===== src/rtl/ram_arb_pkg.sv =====
// Shared types and width defaults for the RAM arbiter (ram_arbiter, ram_arb_select).
package ram_arb_pkg;

    localparam int unsigned ADDR_W_DEF = 64;
    localparam int unsigned DATA_W_DEF = 64;

    typedef enum logic [1:0] {IDLE, ACCESS, RESPOND} arb_state_t;
    typedef enum logic {OWNER_F, OWNER_D} owner_t;

endpackage


===== src/rtl/ram_arb_select.sv =====
// Combinational winner selection between fetch and data requesters.
// Define RAM_ARB_ROUND_ROBIN_EN to alternate on simultaneous requests; default is D over F.
module ram_arb_select
    import ram_arb_pkg::*;
(
    input  logic   i_f_valid,
    input  logic   i_d_valid,
    input  owner_t i_last_grant,
    output logic   o_grant_f,
    output logic   o_grant_d
);

`ifdef RAM_ARB_ROUND_ROBIN_EN
    always_comb begin
        o_grant_f = 1'b0;
        o_grant_d = 1'b0;
        if (i_f_valid && i_d_valid) begin
            // Contention goes to whoever did not win last time
            if (i_last_grant == OWNER_D) begin
                o_grant_f = 1'b1;
            end else begin
                o_grant_d = 1'b1;
            end
        end else begin
            o_grant_f = i_f_valid;
            o_grant_d = i_d_valid;
        end
    end
`else
    logic w_unused_last_grant;
    assign w_unused_last_grant = (i_last_grant == OWNER_D);

    always_comb begin
        o_grant_d = i_d_valid;
        o_grant_f = i_f_valid && !i_d_valid;
    end
`endif

endmodule


===== src/rtl/ram_arbiter.sv =====
// Single-port RAM arbiter: serialises fetch (F) and load/store (D) through IDLE/ACCESS/RESPOND.
// Optional RAM_ARB_ROUND_ROBIN_EN selects round-robin arbitration in ram_arb_select.
module ram_arbiter
    import ram_arb_pkg::*;
#(
    parameter int unsigned ADDR_W = ADDR_W_DEF,
    parameter int unsigned DATA_W = DATA_W_DEF
) (
    input  logic              clock,
    input  logic              reset,
    input  logic              f_valid,
    input  logic [ADDR_W-1:0] f_address,
    output logic              f_ready,
    output logic              f_resp_valid,
    output logic [DATA_W-1:0] f_read_data,
    input  logic              d_valid,
    input  logic              d_write,
    input  logic [ADDR_W-1:0] d_address,
    input  logic [DATA_W-1:0] d_write_data,
    output logic              d_ready,
    output logic              d_resp_valid,
    output logic [DATA_W-1:0] d_read_data,
    output logic [ADDR_W-1:0] memory_address,
    output logic [DATA_W-1:0] write_data,
    output logic              memory_write,
    output logic              memory_read,
    input  logic [DATA_W-1:0] read_data
);

    arb_state_t        r_state;
    owner_t            r_owner;
    owner_t            r_last_grant;
    logic              r_write;
    logic [ADDR_W-1:0] r_addr;
    logic [DATA_W-1:0] r_wdata;
    logic [DATA_W-1:0] r_f_rdata;
    logic [DATA_W-1:0] r_d_rdata;

    logic w_grant_f;
    logic w_grant_d;
    logic w_idle;
    logic w_access;
    logic w_respond;

    ram_arb_select u_select (
        .i_f_valid    (f_valid),
        .i_d_valid    (d_valid),
        .i_last_grant (r_last_grant),
        .o_grant_f    (w_grant_f),
        .o_grant_d    (w_grant_d)
    );

    // All externally visible strobes are masked by reset so nothing leaks in the reset cycle
    assign w_idle    = (r_state == IDLE) && !reset;
    assign w_access  = (r_state == ACCESS) && !reset;
    assign w_respond = (r_state == RESPOND) && !reset;

    assign f_ready        = w_idle && w_grant_f;
    assign d_ready        = w_idle && w_grant_d;
    assign memory_address = r_addr;
    assign write_data     = r_wdata;
    assign memory_write   = w_access && r_write;
    assign memory_read    = w_access && !r_write;
    assign f_resp_valid   = w_respond && (r_owner == OWNER_F);
    assign d_resp_valid   = w_respond && (r_owner == OWNER_D);
    assign f_read_data    = r_f_rdata;
    assign d_read_data    = r_d_rdata;

    always_ff @(posedge clock) begin
        if (reset) begin
            r_state      <= IDLE;
            r_owner      <= OWNER_F;
            r_last_grant <= OWNER_F;
            r_write      <= 1'b0;
            r_addr       <= '0;
            r_wdata      <= '0;
            r_f_rdata    <= '0;
            r_d_rdata    <= '0;
        end else begin
            case (r_state)
                IDLE: begin
                    if (d_ready) begin
                        r_owner      <= OWNER_D;
                        r_last_grant <= OWNER_D;
                        r_write      <= d_write;
                        r_addr       <= d_address;
                        r_wdata      <= d_write_data;
                        r_state      <= ACCESS;
                    end else if (f_ready) begin
                        r_owner      <= OWNER_F;
                        r_last_grant <= OWNER_F;
                        r_write      <= 1'b0;
                        r_addr       <= f_address;
                        r_wdata      <= '0;
                        r_state      <= ACCESS;
                    end
                end
                ACCESS: begin
                    // Only D can write; a store acknowledge returns zero data
                    if (r_write) begin
                        r_d_rdata <= '0;
                    end else if (r_owner == OWNER_F) begin
                        r_f_rdata <= read_data;
                    end else begin
                        r_d_rdata <= read_data;
                    end
                    r_state <= RESPOND;
                end
                RESPOND: r_state <= IDLE;
                default: r_state <= IDLE;
            endcase
        end
    end

endmodule


===== config.mk =====
export PLATFORM = asap7
export DESIGN_NAME = ram_arbiter
export DESIGN_NICKNAME = d
export VERILOG_FILES = /design/src/rtl/ram_arb_pkg.sv /design/src/rtl/ram_arb_select.sv /design/src/rtl/ram_arbiter.sv
export SDC_FILE = /design/constraint.sdc
export NUM_CORES = 1
export LEC_CHECK = 0
export BUFFER_PORTS_ARGS = -buffer_cell BUFx2_ASAP7_75t_R
export CORE_AREA = 1 1 19.4 19.6
export CORNER = TC
export DETAILED_ROUTE_END_ITERATION = 16
export DIE_AREA = 0 0 20.4 20.6
export PLACE_DENSITY = 0.8
export SETUP_SLACK_MARGIN = 2.0
export SYNTH_ARGS = -nofsm -noshare
export SYNTH_HDL_FRONTEND = slang
export SYNTH_SLANG_ARGS = --single-unit

===== constraint.sdc =====
# times in ps, capacitances in fF
create_clock -name clock -period 440 [get_ports clock]
set_clock_uncertainty 15 [all_clocks]
set_input_delay 44 -clock clock [delete_from_list [all_inputs] [get_ports clock]]
set_output_delay 44 -clock clock [all_outputs]
set_load 2 [all_outputs]

==> summary.txt, run 1 <==
DRC viols -> 0
Crit. Startpoint -> r_state[1]
Peak Freq -> 2530 MHz
synth unique cells -> 21
DPL Wire Length -> 3230 um
Psw -> 0.509 mW
routability cong. -> 0.600
deepest clock path buffer count -> 3
Worst path slowest cell -> DFFHQNx1
Die Y -> 20.6 um
die area -> 420 um^2
Reg2Reg Setup Slack -> 68 ps
synthesized cell area -> 167 um^2
Worst Setup Slack, final -> 44.8 ps
Syn Area/Cell -> 0.124 um^2
Comb pwr share -> 27.0%
antenna cell count -> 0
Routed WL per cell -> 2.39 um
Worst VDD drop -> 2370 uV
CP max stage delay -> 71 ps
CP Capture Type -> primary output
status -> finished clean
DR pass1 iterations -> 4
Port Buffer Count -> 522
pwr/cell area -> 6850 nW/um^2
clock power share -> 30.0%
critical path class -> reg -> out
Worst-Margin Slew -> 271 ps
Layout area overhead -> 62.1%
Final Hold Viols -> 0
R2R depth -> 8
CTS sink cnt -> 260
pins over their slew limit -> 0
synthesized flop and latch total -> 260
Final Cycle Share -> 89.8%
grt ovf -> 0
Vias -> 19167
Synth area leaders -> DFFHQNx1 45%, OA21x2 12%, INVx1 6.9%
RSZ-0062 raised after global routing -> false
final setup fails -> 0
reg2reg start -> r_state[1]
Mapped Nets -> 1615
H-tree Lvls -> 1
I/O Pins -> 523
Cell Chain, Critical Path -> NAND2x1 -> OR3x1 -> INVx3 -> BUFx2
layout cell share with drive strength beyond 1 -> 68.1%
Critical Path Start Type -> register
critical path depth -> 4
DRT iter0 DRCs -> 372
CTS tree -> built
dpl cells -> 1927
dpl ws -> 118 ps
post-route setup TNS -> 0 ps
P_leak -> 272 nW
CTS Root Cell -> BUFx4
Num CTS Buffers -> 30
Switching Fraction -> 27.4%
# rows -> 68
Final Core Density -> 80.4%
Seq/Total Area, Yosys -> 45.3%
final hold slack -> 6.57 ps
Synth top area share -> 45.3%
worst-path maximum fanout -> 53
Buf/Inv on CP -> 2
critical path endpoint -> d_ready
clock latency on the worst-skew pair -> 101 ps
largest area contributor in the netlist -> DFFHQNx1
Routed Antenna Nets -> 0
drt total wl -> 6740 um
largest net degree at the start of global routing -> 130
global-route wire length before repair -> 7880 um
CP delay by family, top -> buffers and inverters
count of non-filler cells in the finished layout -> 2820
relative slew slack -> 15.2%
initial core utilization -> 49.6%
Tmin final -> 395 ps
Via-to-Cell Ratio -> 6.80
Synth warnings -> 1
worst hold path stage count -> 5
Die Wd -> 20.4 um
min-delay worst type -> in -> reg
r2r endpoint -> memory_address[7]
Gate Count Post-Synth -> 1354
core area -> 337 um^2
GRT Total Usage -> 14.4%
Clock transition at path regs -> 16 ps
crit path DAT -> 336 ps
Max-cap violations -> 0
vias in the first global route -> 15520
Seq pwr share -> 43.0%
Setup Buffers After CTS -> 0
Worst Path Required -> 381 ps
Cell Int Power -> 1.35 mW
nets@finish -> 2922
timing repair:
item | 4_1_cts | 5_1_grt
hold endpoints to repair | 259 | 105
gates resized for setup | 0 | 0
hold buffers | 397 | 441
cells in the final DEF, fill, tap and decap left out, types with 2 or more instances in the layout:
| master | Yosys | final |
|---|---|---|
| BUFx3 | 35 | 15 |
| DFFHQNx1 | 260 | 259 |
| NAND2x1 | 68 | 68 |
| AND2x2 | 130 | 130 |
| OA211x2 | 64 | 64 |
| OA21x2 | 192 | 192 |
| BUFx4 | 0 | 3 |
| INVx3 | 0 | 2 |
| BUFx2 | 62 | 1374 |
| AND3x1 | 66 | 66 |
| AND4x1 | 3 | 3 |
| AO22x1 | 65 | 65 |
| AO21x1 | 65 | 65 |
| INVx1 | 263 | 262 |
| BUFx8 | 0 | 28 |
| BUFx6f | 7 | 5 |
| NOR2x1 | 65 | 65 |
| OR3x1 | 2 | 2 |
| BUFx10 | 0 | 2 |
| BUFx4f | 1 | 8 |
worst min path at each step:
stage / endpoint / start / slack [ps]
finish: d_read_data[35] / read_data[35] / 7
global route: d_read_data[35] / read_data[35] / -0.3
CTS: write_data[1] / d_write_data[1] / -37
detailed placement: r_owner / reset / 53
global placement: r_owner / reset / 52
floorplan: r_owner / reset / 24
per-stage QoR:
step / power [mW] / cell area (um^2)
2_1_floorplan: 1.05 / 167
3_3_place_gp: 1.15 / 203
3_5_place_dp: 1.15 / 203
4_1_cts: 1.75 / 239
5_1_grt: 1.89 / 271
6_report: 1.86 / 271
tightest hold or removal path: cells and delay by family:
kind	cells	cell delay, ps
buf+inv	3	54
compound gates	1	22
simple gates	1	16
per-layer routing:
metal | GRT usage, % | wire, um
M7 | 0 | 0
M2 | 27.8 | 1880
M6 | 0 | 1
M5 | 5.08 | 395
M4 | 8.58 | 1210
M3 | 29.2 | 3240
cell usage after synthesis:
| cell | number |
|---|---|
| OA211x2 | 64 |
| BUFx3 | 35 |
| DFFHQNx1 | 260 |
| AND2x2 | 130 |
| AO22x1 | 65 |
| OR3x2 | 1 |
| INVx1 | 263 |
| NAND2x1 | 68 |
| OR4x1 | 1 |
| OR3x1 | 2 |
| AOI21x1 | 1 |
| BUFx4f | 1 |
| BUFx2 | 62 |
| INVx2 | 2 |
| AND4x1 | 3 |
| NOR2x1 | 65 |
| BUFx12f | 1 |
| AND3x1 | 66 |
| BUFx6f | 7 |
| OA21x2 | 192 |
| AO21x1 | 65 |
sequential cells by signal, summed over array words and instances, names as in the netlist:
name            cells
d_read_data        64
f_read_data        64
memory_address     64
write_data         64
r_state             2
r_owner             1
r_write             1
area by class of cell:
class	count	area (um^2)
flip-flops and latches	260	75.8
fillers	1027	65.9
inverters	265	11.7
well taps	136	3.97
repair buffers	1381	101
clock buffers	54	7.36
multi-input cells	723	70.9
clock inverters	1	0.0729
power groups by stage:
| stage | logic (mW) | registers [mW] | clock network, mW |
|---|---|---|---|
| 3_5_place_dp | 0.332 | 0.817 | 0 |
| 2_1_floorplan | 0.232 | 0.814 | 0 |
| 3_3_place_gp | 0.329 | 0.816 | 0 |
| 4_1_cts | 0.402 | 0.794 | 0.549 |
| 5_1_grt | 0.514 | 0.799 | 0.577 |
| 6_report | 0.502 | 0.799 | 0.557 |
cell families (layout without fill, tap and decap cells):
logic type | count (synthesis) | in the layout | synth area share [%]
AO/OA/AOI/OAI | 387 | 387 | 24.7
buffers and inverters | 371 | 1701 | 12.3
AND/OR/NAND/NOR | 336 | 336 | 17.6
flip-flops | 260 | 260 | 45.3
Power figures use the tool's default switching activity.
==> run 2, diff against run 1 <==
REMOVE_ABC_BUFFERS = 1   (was default)
==> run 2 against run 1 <==
Effect of this change:
- via count down 0.22%
- highest routed layer is now M7
- critical path type unchanged
- first-iteration DRC count decreased by 9.7%
- combinational power is essentially flat
- wire length is 0.56% higher
==> summary.txt, run 2 (synthesis gave the netlist of run 1 again) <==
status -> finished clean
Worst Path Required -> 381 ps (about the same)
routability cong. -> 0.615 (+2.4%)
DPL Wire Length -> 3250 um (+0.44%)
most frequent cells in the layout -> 1367 x BUFx2, 262 x INVx1, 259 x DFFHQNx1
RSZ-0062 raised after global routing -> false
Clock transition at path regs -> 16 ps (about the same)
pins over their slew limit -> 0 (unchanged)
antenna cell count -> 0 (unchanged)
nets@finish -> 2920 (-0.068%)
CTS sink cnt -> 260 (unchanged)
Worst VDD drop -> 2730 uV (+15%)
DRT M2 WL -> 1940 um (+3.2%)
H-tree Lvls -> 1 (unchanged)
Final Cycle Share -> 93.0% (+3.2 points)
Cell Int Power -> 1.38 mW (+2.1%)
Die Wd -> 20.4 um (unchanged)
FF+latch area -> 75.8 um^2 (unchanged)
Comb pwr share -> 26.5% (-0.5 points)
Routed Antenna Nets -> 0 (unchanged)
crit path DAT -> 350 ps (+14 ps)
clock latency on the worst-skew pair -> 102 ps (about the same)
Final Hold Viols -> 0 (unchanged)
fillers -> 1020 (-0.68%)
Layout area overhead -> 62.5%
M4 wire len -> 1250 um (+3.1%)
vias in the first global route -> 15098 (-2.7%)
GRT Total Usage -> 14.0% (-0.39 points)
drt total wl -> 6770 um (+0.56%)
Worst path slowest cell -> DFFHQNx1
die area -> 420 um^2 (unchanged)
Die Y -> 20.6 um (unchanged)
min-delay worst type -> in -> reg
area of the multi-input gates -> 70.9 um^2 (unchanged)
initial core utilization -> 49.6% (unchanged)
final setup fails -> 0 (unchanged)
Crit. Startpoint -> r_state[1]
Worst Setup Slack, final -> 30.9 ps (-13.9 ps)
Num CTS Buffers -> 31 (+3.3%)
Port Buffer Count -> 522 (unchanged)
core area -> 337 um^2 (unchanged)
Routed M3 length -> 3200 um (-1.4%)
CP delay by family, top -> buffers and inverters
final hold slack -> 0.534 ps (-6.04 ps)
Tmin final -> 409 ps (+13.9 ps)
Buf/Inv on CP -> 3 (+1)
count of non-filler cells in the finished layout -> 2819 (-0.035%)
Routed WL per cell -> 2.40 um (+0.60%)
leading cell type in the layout, fill and taps excluded -> BUFx2
CP Capture Type -> primary output
critical path class -> reg -> out
grt ovf -> 0 (unchanged)
DRT iter0 DRCs -> 336 (-9.7%)
Psw -> 0.517 mW (+1.6%)
DRC viols -> 0 (unchanged)
Setup Buffers After CTS -> 0 (unchanged)
Peak Freq -> 2440 MHz (-3.4%)
reg2reg start -> r_state[1]
Via-to-Cell Ratio -> 6.78 (-0.19%)
dpl ws -> 123 ps (+4.56 ps)
Seq pwr share -> 42.1% (-0.9 points)
Final Core Density -> 80.6% (+0.17 points)
CP max stage delay -> 70 ps (about the same)
I/O Pins -> 523 (unchanged)
# rows -> 68 (unchanged)
Worst-Margin Slew -> 265 ps (-6.68 ps)
layout cell share with drive strength beyond 1 -> 68.1% (about the same)
deepest clock path buffer count -> 3 (unchanged)
pwr/cell area -> 6980 nW/um^2 (+1.8%)
CTS tree -> built
Cell Chain, Critical Path -> NAND2x1 -> OR3x1 -> INVx4 -> BUFx3 -> BUFx2
clock power share -> 31.4% (+1.4 points)
Vias -> 19124 (-0.22%)
worst-path maximum fanout -> 51 (-3.8%)
P_leak -> 273 nW (+0.43%)
Tot Pwr -> 1.90 mW (+2.0%)
largest net degree at the start of global routing -> 130 (unchanged)
relative slew slack -> 17.3% (+2.1 points)
CTS Root Cell -> BUFx4
global-route wire length before repair -> 7720 um (-2.0%)
Critical Path Start Type -> register
DR pass1 iterations -> 4 (unchanged)
Max-cap violations -> 0 (unchanged)
dpl cells -> 1926 (-0.052%)
Switching Fraction -> 27.3% (-0.098 points)
Worst Hold Launch -> f_valid
run 2: path summary, 6_finish.rpt:
kind                   endpoint  slack [ps]  depth (start not counted)
max                     d_ready          31                          5
min reg2reg     d_read_data[53]          63                          2
min                  r_state[0]         0.5                          5
max reg2reg  memory_address[21]          63                          7
run 2: layout make-up:
class	instances	area share [%]
multi-input cells	723	26.1
flip-flops and latches	260	27.9
well taps	136	1.46
inverters	265	4.30
repair buffers	1378	37.3
clock buffers	56	2.94
clock inverters	1	0.0268
run 2: power by group through the flow:
stage | logic (mW) | registers, mW | clock network [mW]
after floorplan | 0.234 | 0.816 | 0
after global placement | 0.331 | 0.816 | 0
after detailed placement | 0.332 | 0.817 | 0
after CTS | 0.403 | 0.795 | 0.583
after global routing | 0.514 | 0.799 | 0.614
final | 0.502 | 0.798 | 0.595
run 2: through the flow:
stage          TNS [ps]  cell area (um^2)
2_1_floorplan    -81901               158
3_3_place_gp          0               203
3_5_place_dp          0               203
4_1_cts               0               240
5_1_grt               0               272
6_report              0               272
run 2: what timing repair did:
action,CTS,global route
hold buffers,397,439
hold endpoints to repair,259,106
resized for setup,0,1
endpoints found under the setup margin,0,1
run 2: worst min-delay path: stages:
cell and delay, ps:
BUFx2 18, NOR2x1 11, OR3x2 20, INVx2 7
BUFx6f 25
run 2: routing by layer:
| metal | track usage [%] | part of all wire (%) | vias to the layer above |
|---|---|---|---|
| M7 | 0 | 0.015 | - |
| M4 | 8.58 | 18 | 400 |
| M2 | 28.2 | 29 | 9600 |
| M5 | 4.35 | 5.7 | 2 |
| M1 | - | - | 6916 |
| M3 | 27.7 | 47 | 2204 |
| M6 | 0 | 0 | 2 |
==> run 3, diff against run 2 <==
CORE_AREA = 0.8 0.8 19.2 19.4   (was 1 1 19.4 19.6)
CTS_CLUSTER_SIZE = 40   (was default)
DIE_AREA = 0 0 20 20.2   (was 0 0 20.4 20.6)
clock period = 401 ps   (was 440 ps; I/O delays follow)
==> run 3 against run 2 <==
Effect of this change:
- critical path type unchanged
- clock power up 7.7%
- combinational power up 9.6%
- count of clock-buffer cells in the layout down 3
- via count up 0.27%
- die area down 3.9%
- wire length down 1.5%
- power up 9.0%
==> summary.txt, run 3 (synthesis gave the netlist of run 1 again) <==
deepest clock path buffer count -> 3 (unchanged)
post-route setup TNS -> 0 ps (unchanged)
Critical Path Start Type -> register
Worst Path Required -> 346 ps (-35 ps)
relative slew slack -> 14.1% (-3.2 points)
die area -> 404 um^2 (-3.9%)
CTS sink cnt -> 260 (unchanged)
Worst path slowest cell -> DFFHQNx1
Psw -> 0.567 mW (+9.6%)
Comb pwr share -> 26.6% (about the same)
leading cell type in the layout, fill and taps excluded -> BUFx2
grt ovf -> 0 (unchanged)
GRT Total Usage -> 14.3% (+0.24 points)
core area -> 337 um^2 (unchanged)
worst-path maximum fanout -> 67 (+31%)
Cell Chain, Critical Path -> NAND2x1 -> OR3x1 -> INVx3 -> BUFx8 -> BUFx3
Cell Int Power -> 1.50 mW (+8.8%)
Tmin final -> 388 ps
critical path class -> reg -> out
final setup fails -> 0 (unchanged)
Setup Buffers After CTS -> 0 (unchanged)
Num CTS Buffers -> 30 (-3.2%)
global-route wire length before repair -> 7580 um (-1.9%)
Clock transition at path regs -> 16 ps (about the same)
nets@finish -> 2918 (-0.068%)
Final Cycle Share -> 96.7%
Routed Antenna Nets -> 0 (unchanged)
antenna cell count -> 0 (unchanged)
I/O Pins -> 523 (unchanged)
Worst VDD drop -> 2860 uV (+4.7%)
Buf/Inv on CP -> 3 (unchanged)
largest net degree at the start of global routing -> 130 (unchanged)
R2R depth -> 7 (unchanged)
CP delay by family, top -> buffers and inverters
CTS Root Cell -> BUFx4
Layout area overhead -> 62.3%
status -> finished clean
r2r endpoint -> memory_address[62]
pwr/cell area -> 7610 nW/um^2 (+9.1%)
H-tree Lvls -> 1 (unchanged)
Final Hold Viols -> 0 (unchanged)
dpl cells -> 1918 (-0.42%)
Max-cap violations -> 0 (unchanged)
DPL Wire Length -> 3120 um (-4.1%)
Worst-Margin Slew -> 275 ps (+10.3 ps)
Via-to-Cell Ratio -> 6.81 (+0.34%)
crit path DAT -> 333 ps (-17 ps)
critical path endpoint -> d_ready
RSZ-0062 raised after global routing -> false
fillers -> 1005 (-1.5%)
clock latency on the worst-skew pair -> 102 ps (about the same)
critical path depth -> 5 (unchanged)
Worst Setup Slack, final -> 13.3 ps (-17.6 ps)
DR pass1 iterations -> 6 (+2)
Peak Freq -> 2580 MHz
count of non-filler cells in the finished layout -> 2817 (-0.071%)
CP max stage delay -> 69 ps (about the same)
drt total wl -> 6670 um (-1.5%)
Tot Pwr -> 2.07 mW (+9.0%)
pins over their slew limit -> 0 (unchanged)
Die Wd -> 20 um (-2.0%)
Vias -> 19175 (+0.27%)
# rows -> 68 (unchanged)
Crit. Startpoint -> r_state[1]
vias in the first global route -> 15148 (+0.33%)
Die Y -> 20.2 um (-1.9%)
P_leak -> 272 nW (-0.34%)
Routed WL per cell -> 2.37 um (-1.5%)
min-delay worst type -> in -> reg
clock power share -> 31.0% (-0.4 points)
DRC viols -> 0 (unchanged)
reg2reg start -> r_state[1]
Port Buffer Count -> 522 (unchanged)
routability cong. -> 0.598 (-2.7%)
Final Core Density -> 80.5% (-0.087 points)
initial core utilization -> 49.6% (unchanged)
CP Capture Type -> primary output
most frequent cells in the layout -> 1373 x BUFx2, 262 x INVx1, 259 x DFFHQNx1
Reg2Reg Setup Slack -> 42 ps (-21 ps)
layout cell share with drive strength beyond 1 -> 68.0% (about the same)
DRT iter0 DRCs -> 563 (+68%)
dpl ws -> 94.0 ps (-28.8 ps)
Switching Fraction -> 27.4% (+0.15 points)
CTS tree -> built
Seq pwr share -> 42.4% (+0.3 points)
## run 3: cell types whose count changed in the layout (fill, tap and decap cells not counted)
cell and delta:
INVx3 +3, BUFx8 +1, BUFx3 -9, BUFx4f -3, BUFx4 +1, INVx4 -1
BUFx2 +6
## run 3: metrics by stage
step / area, um^2 / hold slack (ps)
after floorplan: 158 / 19.8
after global placement: 202 / 49.4
after detailed placement: 202 / 49.4
after CTS: 239 / -41.2
after global routing: 271 / 5.74
final: 271 / 7.57
## run 3: repair_timing
action,CTS,global route
pin swaps,0,0
gates resized for setup,1,2
setup endpoints to repair,1,1
hold buffers,398,445
hold endpoints to repair,260,111
## run 3: cell type report
cell class | count | area [um^2] | share of cell area [%]
clock inverter | 3 | 0.219 | 0.0806
multi-input combinational | 723 | 70.9 | 26.1
timing repair buffer | 1377 | 101 | 37.3
tap | 136 | 3.97 | 1.46
clock buffer | 53 | 7.64 | 2.81
inverter | 265 | 11.7 | 4.30
sequential | 260 | 75.8 | 27.9
## run 3: power groups by stage
stage          clock network [mW]  registers [mW]  logic [mW]
4_1_cts                     0.629           0.871       0.441
3_3_place_gp                    0           0.896       0.361
5_1_grt                     0.659           0.876       0.565
3_5_place_dp                    0           0.896       0.363
2_1_floorplan                   0           0.895       0.257
6_report                    0.641           0.876       0.550
## run 3: worst min-delay path by stage
stage / end / depth (start not counted) / slack (ps) / start
2_1_floorplan: r_owner / 1 / 20 / reset
3_3_place_gp: r_owner / 2 / 49 / reset
3_5_place_dp: r_owner / 2 / 49 / reset
4_1_cts: write_data[31] / 3 / -41 / d_write_data[31]
5_1_grt: r_state[0] / 6 / 6 / f_valid
6_report: r_state[0] / 6 / 8 / f_valid
## run 3: layer usage
layer	wire, um	GRT usage [%]	vias to the layer above	part of all wire (%)
M1	-	-	6912	-
M2	1920	29.3	9463	29
M3	3170	28.3	2357	48
M4	1160	7.55	439	17
M5	413	4.81	4	6.2
M6	0	0	0	0
M7	0	0	-	0
## run 3: tightest hold or removal path, delay by kind of cell
kind / cells / cell delay, ps
AND/OR/NAND/NOR: 2 / 27
buffers and inverters: 4 / 67
